[config.mk]
export PLATFORM = ihp-sg13g2
export DESIGN_NAME = fetch_decode
export DESIGN_NICKNAME = d
export VERILOG_FILES = /design/src/rtl/fetch_decode.sv
export SDC_FILE = /design/constraint.sdc
export NUM_CORES = 1
export LEC_CHECK = 0
export BUFFER_PORTS_ARGS = -buffer_cell sg13g2_buf_2
export CORE_MARGIN = 25
export CORE_UTILIZATION = 44
export CTS_CLUSTER_SIZE = 7
export DETAILED_ROUTE_END_ITERATION = 6
export GPL_TIMING_DRIVEN = 0
export PLACE_DENSITY = 0.76
export SLEW_MARGIN = 20
export SYNTH_ARGS = -nofsm -noshare
export SYNTH_HDL_FRONTEND = slang
export SYNTH_SLANG_ARGS = --single-unit
[constraint.sdc]
create_clock -name clk -period 1.01 [get_ports clk]
set_clock_uncertainty 0.15 [all_clocks]
set_input_delay 0.101 -clock clk [delete_from_list [all_inputs] [get_ports clk]]
set_output_delay 0.101 -clock clk [all_outputs]
set_load 0.005 [all_outputs]
[src/rtl/fetch_decode.sv]
// Fetch/decode sequencer: owns the PC, reads a one-cycle-latency ROM, resolves JMP locally and
// issues decoded words over valid/ready. Optional illegal-opcode trap: FETCH_TRAP_ILLEGAL_EN.
module fetch_decode #(
  parameter int ADDR_W   = 8,
  parameter int DATA_W   = 16,
  parameter int RESET_PC = 0
) (
  input  logic              clk,
  input  logic              rst_n,
  input  logic              run,
  output logic [ADDR_W-1:0] addr_p,
  input  logic [DATA_W-1:0] prom_data,
  output logic              instr_valid,
  input  logic              instr_ready,
  output logic [3:0]        opcode,
  output logic [3:0]        reg_sel,
  output logic [7:0]        imm,
  output logic [ADDR_W-1:0] pc,
  output logic              halted
);

  localparam logic [3:0] OP_JMP = 4'hC;

`ifdef FETCH_TRAP_ILLEGAL_EN
  typedef enum logic [2:0] {IDLE, FETCH, LATCH, ISSUE, HALT} state_t;
`else
  typedef enum logic [2:0] {IDLE, FETCH, LATCH, ISSUE} state_t;
`endif

  state_t              state;
  state_t              state_next;
  logic [ADDR_W-1:0]   pc_next;
  logic [DATA_W-1:0]   ir;
  logic                ir_load;
  logic [3:0]          word_op;

  // Handshake: an instruction retires on a rising edge where instr_valid and instr_ready are
  // both high; instr_valid is only ever asserted in ISSUE and the decoded fields hold until then.
  assign word_op     = prom_data[15:12];
  assign addr_p      = pc;
  assign instr_valid = (state == ISSUE);
  assign opcode      = ir[15:12];
  assign reg_sel     = ir[11:8];
  assign imm         = ir[7:0];

`ifdef FETCH_TRAP_ILLEGAL_EN
  assign halted = (state == HALT);
`else
  assign halted = 1'b0;
`endif

  always_comb begin
    state_next = state;
    pc_next    = pc;
    ir_load    = 1'b0;
    case (state)
      IDLE: begin
        if (run) state_next = FETCH;
      end
      FETCH: begin
        state_next = LATCH;
      end
      LATCH: begin
        ir_load = 1'b1;
        if (word_op == OP_JMP) begin
          pc_next    = ADDR_W'(prom_data[7:0]);
          state_next = run ? FETCH : IDLE;
        end
`ifdef FETCH_TRAP_ILLEGAL_EN
        // Trapped words leave pc on the faulting address.
        else if (word_op >= 4'hD) begin
          state_next = HALT;
        end
`endif
        else begin
          pc_next    = pc + ADDR_W'(1);
          state_next = ISSUE;
        end
      end
      ISSUE: begin
        if (instr_ready) state_next = run ? FETCH : IDLE;
      end
`ifdef FETCH_TRAP_ILLEGAL_EN
      HALT: begin
        state_next = HALT;
      end
`endif
      default: begin
        state_next = IDLE;
      end
    endcase
  end

  always_ff @(posedge clk or negedge rst_n) begin
    if (!rst_n) begin
      state <= IDLE;
      pc    <= ADDR_W'(RESET_PC);
      ir    <= '0;
    end else begin
      state <= state_next;
      pc    <= pc_next;
      if (ir_load) ir <= prom_data;
    end
  end

endmodule

# == Yosys cells after proc, flatten, opt, wreduce, memory -nomap -nowiden ==
# Cells that the tools add are included.
# totals
reg_bits,27
# op_classes
add_sub_neg,1
n_eq_ne,6
n_mux,7
n_reduce_logical,2
# op_table
cell,n
case mux 3 bit (4 select lines),1
"adder 8 x 1 -> 8 bit, second input constant",1
2-to-1 mux 8 bit,1
"== test 3 x 2 -> 1 bit, second input constant",2
2-to-1 mux 3 bit,2
"== test 4 bit, second input constant",1
"== test 3 x 1 -> 1 bit, second input constant",1
logical NOT 3 bit,1
2-to-1 mux 1 bit,2
2-to-1 mux 2 bit,1
"inequality test 2 x 1 -> 1 bit, second input constant",1
"inequality test 2 bit, second input constant",1
AND reduction 2 bit,1

# == Longest topological paths before layout ==
# Gate-level depths: netlist of run 1.
# logic_depth
word_depth,3
ltp_mapped,6

# == Least setup slack after synthesis of run 1 ==
# Ideal clock, no wire load.
# synth_timing
kind,reg2reg
start,register pc[0] (netlist: addr_p[0])
end,register pc[7] (netlist: addr_p[7])
t_arrival_ns,0.731
required_ns,0.738
path_slack_ns,0.007
path_stages_with_launch,5
n_path_buf,0
period_less_slack_ns,1.003
path_cell_list,dfrbpq_1 > and3_2 > nand4_1 > or4_1 > nand4_1
# synth_via
elab_chain_len,2
# synth_rtl
element,line,rtl
"start, declared",18,"output logic [ADDR_W-1:0] pc,"
"start signal, assigned",97,pc <= ADDR_W'(RESET_PC);
"start signal, assigned",101,pc <= pc_next;
adder 8 x 1 -> 8 bit,76,pc_next = pc + ADDR_W'(1);
2-to-1 mux 8 bit,65,if (word_op == OP_JMP) begin
# No other way between the ends.
# A chain may end at the register's enable or synchronous reset.

# == Worst setup path in the final report of run 1 ==
# layout_timing
start,register state[1]
end,register pc[1] (netlist: addr_p[1])
# layout_via
elab_chain_len,1
# layout_rtl
element,line,rtl
"start, declared",30,state_t state;
"start signal, assigned",100,state <= state_next;
== test 3 x 2 -> 1 bit,56,case (state)
# No other way between the ends.

==> impl_results.md, run 1 <==
- Outcome: finished, violations left
- Violated checks: negative setup slack
- Total half-perimeter wirelength after legalization and detailed placement: roughly 4400 µm
- Pin count of the biggest net entering global routing: 9
- Initial Utilization: between 40% and 50%
- Min Hold Slack: between 90 and 100 ps
- Number of H-tree levels: 2
- Achievable clock frequency: around 940 MHz
- Final weighted congestion of routability-driven global placement: around 0.5
- Post-route setup TNS: -68.8 ps
- # clock sinks: 26
- Inserted Clock Buffers: 5
- Critical path required time: between 900 and 1000 ps
- Cell total after placement: between 150 and 200
- Final layout net count: ~240
- Crit-path max FO: 8
- Number of max-fanout violations in the final report: 0
- Area growth from synthesis to layout: 45.7%
- Final Hold Viols: 0
- ANT cells: 0
- Fraction of the cycle the final worst path needs: 106%
- Total count of max-transition violations in the final report: 0
- Per-cell routed wire length: approximately 27 µm
- Die height: 122 µm
- Clock period minus worst slack: about 1100 ps
- Initial antenna violation count: 0
- Slack of the worst reg-to-reg path: -60 ps
- Maximum Capacitance Violations: 0
- Startpoint Class: flop
- Kind of end point of the critical path: flop
- Synthesized cell area: roughly 2300 µm²
- Slew @ Worst Pin: between 200 and 250 ps
- Standard cell core area: 4870 µm²
- Clock tree from TritonCTS: done
- Net Count, Synth: 140
- Syn. warnings: 1
- Clock root buffer: sg13g2_buf_4
- Synth Instances: 120
- Synthesized flop and latch total: 26
- Setup repair after global routing missed its margin: yes
- Worst supply voltage drop on vdd: ~0.013 V
- 1st-pass router iterations: 4
- Sequential share of the synthesized area: between 50% and 60%
- Die Area: ~15000 µm²
- Number of different library cells in the post-synthesis netlist: 28
- Reg-to-reg startpoint: state[1]
- Minimum setup slack in the final design: -57.2 ps
- Headroom to the max-slew limit: around nine tenths
- Avg Vias per Cell: between 5 and 6
- Standard-cell row count: 18
- Clock-pin slew reported for the worst setup and hold paths after clock tree synthesis: ~50 ps
- Final setup vio count: 3
- Final non-filler cell total: around 220
- Mean instance size in the synthesized netlist: between 15 and 20 µm²
- DR vias: roughly 1200
- Total routing resource utilization after global routing: under 10%
- Aggregate routed wire length: just under 6000 µm
- Vias in the first global route: 1213
- Share of cells above drive strength 1: between 30% and 40%
- Destination of the worst register-to-register timing path: addr_p[1]
- Clock latency on the worst-skew pair: around 200 ps
- Detailed-route DRC error count: 0
- I/O pin cnt: 54
- GR Overflow Total: 0
- Power density of the placed cells: approximately 1300 nW/µm²
- Minimum setup slack after placement: -247 ps
- CP arrival: between 900 and 1000 ps
- Logic depth of the worst register-to-register path: 5
- Wire length of the first global-routing pass: between 8000 and 9000 µm
- Number of nets with antenna violations after detailed routing: 0
- Well tap count: 0
- Crit path kind: flop to flop
- Util after Layout: 69.0%
- Leakage power figure: 123 nW
- Number of DRC markers after the initial detailed-route iteration: just under 50
- Die extent in x: roughly 120 µm
- HP Class: primary input to async pin
- Number of I/O port buffers: between 50 and 60
- Maximum number of buffers from clock root to sink: 2
sequential cells by signal (all words and copies together), names as in the netlist:
register and count:
ir 16, addr_p 8, state 2
metrics by stage:
step / total power, mW / area (µm²)
floorplan: 3.05 / 2300
CTS: 4.37 / 3310
detailed placement: 3.79 / 2830
global route: 4.68 / 3360
global placement: 3.68 / 2780
finish: 4.42 / 3360
area by class of cell:
class                   instances  area [µm²]
clock inverters                 2        10.9
inverters                       6        32.7
multi-input cells              73         856
plain buffers                  14         142
repair buffers                 90         951
flip-flops and latches         26        1290
tie cells                       1        7.26
fillers                       224        1510
clock buffers                   5        72.6
cell families after synthesis:
kind of cell	synth area share, %
AOI/OAI and AO/OA	7.40
buffers and inverters	7.56
DFF	55.3
muxes	11.8
other	0.315
and+or+nand+nor	17.6
layout by cell type, fill, tap and decap left out, drive strengths merged:
master,n
nand4,3
or2,1
nand3b,2
inv,8
nand2,8
and2,7
dfrbpq,26
buf,91
nor2,3
and3,1
nand3,9
dlygate4sd3,18
nand2b,1
a22oi,4
or4,3
tielo,1
mux2,15
a21oi,4
a221oi,1
and4,1
nor2b,1
nor3,1
o21ai,7
a21o,1
worst max path at each step:
stage	start	end	slack, ps
after detailed placement	state[1]	ir[11]	-250
after global routing	state[1]	addr_p[1]	-70
after CTS	state[1]	ir[11]	5
final	state[1]	addr_p[1]	-60
after global placement	state[1]	ir[10]	-40
after floorplan	addr_p[0]	addr_p[7]	7
timing repair:
item | 4_1_cts | 5_1_grt
gates resized for setup | 12 | 6
hold buffers | 18 | 0
pin swaps | 2 | 2
setup buffers | 8 | 4
setup endpoints to repair | 22 | 15
endpoints found under the hold margin | 22 | 0
power breakdown:
part	total [mW]	internal, mW	switching, mW
registers	2.26	2.06	0.197
clock network	0.402	0.189	0.213
logic	1.76	1.02	0.743
total	4.42	3.27	1.15
worst max-delay path, cell delays in order, from the launching register on:
cell	delay (ps)
sg13g2_dfrbpq_2	210
sg13g2_nor2b_2	140
sg13g2_buf_4	120
sg13g2_buf_4	120
sg13g2_o21ai_1	80
sg13g2_a22oi_1	120
routing by layer:
layer / vias up / wire length [µm] / GRT usage (%)
Metal4: 0 / 236 / 0.0965
Metal2: 528 / 3490 / 15.5
Metal5: - / 0 / 0
Metal1: 629 / - / -
Metal3: 46 / 2150 / 7.09
synth_stat cells, drive strengths merged:
library cell	n	area share [%]
or2	1	0.39
buf	14	6.1
nor2b	1	0.55
nor2	3	1.1
nand2	8	2.7
or4	3	1.9
nand3b	2	1.1
a22oi	4	1.9
nor3	1	0.39
inv	6	1.4
nand4	3	1.4
and3	1	0.55
nand3	9	3.5
and4	1	0.63
a221oi	1	0.63
nand2b	1	0.63
a21oi	4	1.6
mux2	15	12
tielo	1	0.31
dfrbpq	26	55
a21o	1	0.55
and2	7	2.8
o21ai	7	2.8
Power figures use the tool's default switching activity.
==> inputs of run 2 (changes only) <==
Settings changed: MAX_ROUTING_LAYER set to Metal4.
==> run 2 against run 1 <==
The flow still finishes with violations (negative setup slack). Worst hold slack improved by 2.2 ps. Die area unchanged. Combinational power about the same. First-iteration DRC count increased by 20%. Critical path depth unchanged. Sequential power about the same. Flip-flop and latch count unchanged. Via count increased by 1.9%. Utilization increased by 0.34 points. Fmax decreased by 0.93%. Power increased by 0.68%.
==> impl_results.md, run 2 (synthesis results as in run 1) <==
- Final layout net count: 238 (+0.42%)
- Outcome: finished, violations left
- Final setup vio count: 6 (+3)
- Area growth from synthesis to layout: 46.5%
- Number of I/O port buffers: 52 (unchanged)
- Crit path kind: flop to flop
- Avg Vias per Cell: 5.62 (+1.4%)
- Post-route setup TNS: -95.9 ps (-27.1 ps)
- ANT cells: 0 (unchanged)
- Leakage power figure: 123 nW (-0.61%)
- Most utilized layer in the global route result: Metal2
- CP arrival: 990 ps (about the same)
- Die Area: 15000 µm² (unchanged)
- Kind of end point of the critical path: flop
- Die height: 122 µm (unchanged)
- Initial Utilization: 47.4% (unchanged)
- Maximum number of buffers from clock root to sink: 2 (unchanged)
- Final weighted congestion of routability-driven global placement: 0.616 (+23%)
- Slew @ Worst Pin: 242 ps (-1.09 ps)
- Final Hold Viols: 0 (unchanged)
- Number of H-tree levels: 2 (unchanged)
- Wire length of the first global-routing pass: 8470 µm (+0.34%)
- Worst supply voltage drop on vdd: 0.0127 V (about the same)
- Most frequent cells in the layout: 54 x sg13g2_buf_2, 25 x sg13g2_buf_1, 19 x sg13g2_dfrbpq_1
- Minimum setup slack after placement: -247 ps (unchanged)
- Clock root buffer: sg13g2_buf_4
- Well tap count: 0 (unchanged)
- Violated checks: negative setup slack
- 1st-pass router iterations: 4 (unchanged)
- Standard cell core area: 4870 µm² (unchanged)
- I/O pin cnt: 54 (unchanged)
- Share of cells above drive strength 1: 36.7% (-0.17 points)
- Number of nets with antenna violations after detailed routing: 0 (unchanged)
- Reg-to-reg startpoint: state[1]
- Pin count of the biggest net entering global routing: 9 (unchanged)
- Minimum setup slack in the final design: -67.2 ps (-10.0 ps)
- Final design instance area without fill: 3370 µm² (+0.49%)
- Most flops, register: ir
- Area used by multi-input combinational logic: 856 µm² (unchanged)
- Per-cell routed wire length: 27.0 µm (-0.17%)
- Maximum Capacitance Violations: 0 (unchanged)
- Clock period minus worst slack: 1080 ps (+10.0 ps)
- Power density of the placed cells: 1320 nW/µm² (+0.20%)
- GR Metal4 Demand/Resource: 0.0965% (unchanged)
- Detailed-route DRC error count: 0 (unchanged)
- Global-route Metal2 utilization: 15.5% (+0.032 points)
- Total count of max-transition violations in the final report: 0 (unchanged)
- Min Hold Slack: 98.0 ps (+2.15 ps)
- Flip-flop count of the largest register after layout: 16 (unchanged)
- Fraction of the cycle the final worst path needs: 107% (+0.99 points)
- Inserted Clock Buffers: 5 (unchanged)
- Crit-path most repeated cell: sg13g2_buf_4
- Worst-path cell with the longest stage delay: sg13g2_dfrbpq_2
- Startpoint Class: flop
- Setup repair after global routing missed its margin: yes
- Number of DRC markers after the initial detailed-route iteration: 59 (+20%)
- Vias in the first global route: 1219 (+0.49%)
- Die extent in x: 122 µm (unchanged)
- Aggregate routed wire length: 5890 µm (+0.29%)
- Headroom to the max-slew limit: 90.3% (about the same)
- Achievable clock frequency: 928 MHz (-0.93%)
- DR vias: 1226 (+1.9%)
- First element of the critical path: state[1]
- HP Class: primary input to async pin
- Total area of sequential cells: 1290 µm² (unchanged)
- Util after Layout: 69.4% (+0.34 points)
- Total half-perimeter wirelength after legalization and detailed placement: 4380 µm (unchanged)
- Critical Path Max Stage Delay: 210 ps (about the same)
- # clock sinks: 26 (unchanged)
- Clock tree from TritonCTS: done
- Clock latency on the worst-skew pair: 200 ps (about the same)
- Cells along the critical path: nor2b_2 -> buf_4 -> buf_4 -> o21ai_1 -> a22oi_1
- Global routing Metal3 resource utilization: 7.09% (unchanged)
- Number of max-fanout violations in the final report: 0 (unchanged)
- Critical path required time: 920 ps (about the same)
- Clock-pin slew reported for the worst setup and hold paths after clock tree synthesis: 50 ps (about the same)
- GR Overflow Total: 0 (unchanged)
- Crit-path max FO: 8 (unchanged)
- Standard-cell row count: 18 (unchanged)
- Commonest non-fill, non-tap cell in the layout: sg13g2_buf_2
- Initial antenna violation count: 0 (unchanged)
- Total cell area at the placement stage: 2830 µm² (unchanged)
- Total routing resource utilization after global routing: 7.53% (+2.1 points)
- Final-layout fill cell count: 223 (-0.45%)
==> run 2: cell types whose count changed in the layout (fill, tap and decap cells not counted), sizes merged <==
| cell | before | now |
|---|---|---|
| buf | 91 | 92 |
==> run 2: metal layers <==
layer	routed length, µm	part of all wire, %
Metal5	0	0
Metal4	280	4.8
Metal2	3450	58
Metal3	2160	37
==> run 2: path summary, 6_finish.rpt <==
check                       endpoint  slack, ps  cells after the start
setup / recovery           addr_p[1]        -70                      5
hold / removal                 ir[5]        100                      2
setup reg to reg           addr_p[1]        -70                      5
hold reg to reg                ir[3]        160                      2
max in group asynchronous  addr_p[7]        300                      3
min in group clk           addr_p[1]        130                      5
==> run 2: what timing repair did <==
action | in CTS | in global routing
pin swaps | 2 | 2
setup buffers | 8 | 5
hold buffers | 18 | 0
gates cloned | 0 | 0
resized for setup | 12 | 7
setup endpoints to repair | 22 | 15
hold endpoints to repair | 22 | 0
==> run 2: final cells by class <==
type / count / share of cell area [%]
multi-input cells: 73 / 25.4
plain buffers: 14 / 4.46
clock inverters: 2 / 0.323
inverters: 6 / 0.968
flip-flops and latches: 26 / 38.1
repair buffers: 91 / 28.4
tie cells: 1 / 0.215
clock buffers: 5 / 2.15
==> run 2: through the flow <==
step                      std cells  total power, mW
after CTS                       213             4.37
after global routing            218             4.71
final                           218             4.45
after detailed placement        180             3.79
after global placement          172             3.68
after floorplan                 120             3.05
==> run 2: power by group <==
group	total [mW]	internal, mW	switching [mW]
combinational	1.79	1.04	0.749
clock	0.401	0.189	0.212
sequential	2.26	2.06	0.199
total	4.45	3.29	1.16
==> run 2: critical path, delay by kind of cell (launching register included) <==
family | cells | cell delay (ps)
DFF | 1 | 210
AOI/OAI and AO/OA | 2 | 200
and+or+nand+nor | 1 | 150
buffers and inverters | 2 | 240
==> inputs of run 3 (changes only) <==
Settings changed: TNS_END_PERCENT set to 20.
==> run 3 against run 2 <==
The flow still finishes with violations (negative setup slack). Clock-buffer cell count is the same. Fmax rose by 3.4%. Setup slack improved by 35 ps. Die area is the same. Highest routed layer unchanged.
==> impl_results.md, run 3 (synthesis results as in run 1) <==
- Outcome: finished, violations left
- Violated checks: negative setup slack
- Critical path required time: 940 ps (+20 ps)
- Power density of the placed cells: 1320 nW/µm² (+0.35%)
- Die height: 122 µm (unchanged)
- Kind of end point of the critical path: flop
- Number of I/O port buffers: 52 (unchanged)
- Share of cells above drive strength 1: 36.8% (+0.095 points)
- Pin count of the biggest net entering global routing: 9 (unchanged)
- Metal3 wire length: 2140 µm (-0.97%)
- Logic depth of the worst register-to-register path: 4 (-1)
- Commonest non-fill, non-tap cell in the layout: sg13g2_buf_2
- Clock-pin slew reported for the worst setup and hold paths after clock tree synthesis: 50 ps (about the same)
- Number of H-tree levels: 2 (unchanged)
- HP Class: primary input to async pin
- Final weighted congestion of routability-driven global placement: 0.616 (unchanged)
- Worst supply voltage drop on vdd: 0.00962 V (-24%)
- Wire length of the first global-routing pass: 8220 µm (-3.0%)
- Slack of the worst reg-to-reg path: -30 ps (+40 ps)
- Total count of max-transition violations in the final report: 0 (unchanged)
- Min Hold Slack: 96.1 ps (-1.94 ps)
- Minimum setup slack in the final design: -32.1 ps (+35.1 ps)
- Final layout net count: 232 (-2.5%)
- Total routing resource utilization after global routing: 7.32% (-0.21 points)
- # clock sinks: 26 (unchanged)
- DR vias: 1205 (-1.7%)
- Standard-cell row count: 18 (unchanged)
- Crit path kind: flop to flop
- Vias in the first global route: 1171 (-3.9%)
- Avg Vias per Cell: 5.68 (+1.1%)
- Destination of the worst register-to-register timing path: addr_p[7]
- Number of max-fanout violations in the final report: 0 (unchanged)
- Area used by multi-input combinational logic: 849 µm² (-0.85%)
- Total Power Consumption: 4.41 mW (-1.1%)
- 1st-pass router iterations: 4 (unchanged)
- Initial Utilization: 47.4% (unchanged)
- Standard cell core area: 4870 µm² (unchanged)
- ANT cells: 0 (unchanged)
- Maximum number of buffers from clock root to sink: 2 (unchanged)
- Slew @ Worst Pin: 231 ps (-10.9 ps)
- Clock latency on the worst-skew pair: 200 ps (about the same)
- Clock tree from TritonCTS: done
- Die extent in x: 122 µm (unchanged)
- Number of DRC markers after the initial detailed-route iteration: 73 (+24%)
- Detailed-routed wire length on Metal4: 207 µm (-26%)
- Headroom to the max-slew limit: 90.8% (+0.43 points)
- Die Area: 15000 µm² (unchanged)
- Leakage power figure: 124 nW (+1.1%)
- Setup repair after global routing missed its margin: yes
- I/O pin cnt: 54 (unchanged)
- Final non-filler cell total: 212 (-2.8%)
- Reg-to-reg startpoint: addr_p[1]
- Metal2 wire length: 3430 µm (-0.32%)
- Post-route setup TNS: -71.4 ps (+24.5 ps)
- Area growth from synthesis to layout: 44.3%
- Util after Layout: 68.3% (-1.0 points)
- Most frequent cells in the layout: 55 x sg13g2_buf_2, 20 x sg13g2_dfrbpq_1, 19 x sg13g2_buf_1
- Clock root buffer: sg13g2_buf_4
- Cell total after placement: 180 (unchanged)
- GR Overflow Total: 0 (unchanged)
- Detailed-route DRC error count: 0 (unchanged)
- Initial antenna violation count: 0 (unchanged)
- CP arrival: 970 ps (-20 ps)
- Achievable clock frequency: 960 MHz (+3.4%)
- Inserted Clock Buffers: 5 (unchanged)
- Per-cell routed wire length: 27.3 µm (+1.0%)
- Well tap count: 0 (unchanged)
- Final-layout fill cell count: 230 (+3.1%)
- Startpoint Class: flop
- Crit-path max FO: 5 (-3)
- First element of the critical path: addr_p[1]
- Fraction of the cycle the final worst path needs: 103% (-3.5 points)
- Maximum Capacitance Violations: 0 (unchanged)
- Most flops, register: ir
- Total area of sequential cells: 1280 µm² (-0.14%)
- Total half-perimeter wirelength after legalization and detailed placement: 4380 µm (unchanged)
- Clock period minus worst slack: 1040 ps (-35.1 ps)
- Flip-flop count of the largest register after layout: 16 (unchanged)
- Aggregate routed wire length: 5790 µm (-1.8%)
- Number of nets with antenna violations after detailed routing: 0 (unchanged)
- Final Hold Viols: 0 (unchanged)
- Final setup vio count: 4 (-2)
## run 3: cell count changes in the layout (fill, tap and decap cells not counted), sizes merged
cell | previous run | this run
buf | 92 | 86
## run 3: layout make-up
class / count / share of cell area (%)
Sequential cell: 26 / 38.6
Timing Repair Buffer: 85 / 27.9
Multi-Input combinational cell: 73 / 25.5
Buffer: 14 / 4.26
Clock buffer: 5 / 2.18
Inverter: 6 / 0.982
Clock inverter: 2 / 0.327
Tie cell: 1 / 0.218
## run 3: worst max-delay path by stage
stage,endpoint,cells after the start
4_1_cts,addr_p[7],5
6_report,addr_p[7],4
3_5_place_dp,ir[11],4
5_1_grt,addr_p[7],4
2_1_floorplan,addr_p[7],4
3_3_place_gp,ir[10],3
## run 3: metrics by stage
step | area, µm² | setup slack (ps)
global route | 3330 | -82.4
finish | 3330 | -32.1
CTS | 3270 | -15.6
floorplan | 2300 | 7.24
detailed placement | 2830 | -247
global placement | 2780 | -42.4
## run 3: layer usage
layer   track usage, %  share of wire (%)  vias to the layer above
Metal5               -                  0                        -
Metal4               0                3.6                        0
Metal3            7.07                 37                       46
Metal2            15.0                 59                      541
Metal1               -                  -                      618
## run 3: power breakdown
group	switching [mW]	total, mW	internal [mW]
Combinational	0.711	1.73	1.02
Sequential	0.212	2.27	2.06
Clock	0.214	0.403	0.189
## run 3: repair_timing
| action | 4_1_cts | 5_1_grt |
|---|---|---|
| resized for setup | 13 | 4 |
| setup endpoints to repair | 22 | 11 |
| setup buffers | 3 | 4 |
| hold buffers | 18 | 0 |
| hold endpoints to repair | 22 | 0 |
| pin swaps | 3 | 4 |
## run 3: critical path, cell delays in order, from the launching register on
cell	delay [ps]
sg13g2_dfrbpq_2	200
sg13g2_and3_2	170
sg13g2_nand4_1	150
sg13g2_or4_1	210
sg13g2_nand4_1	40
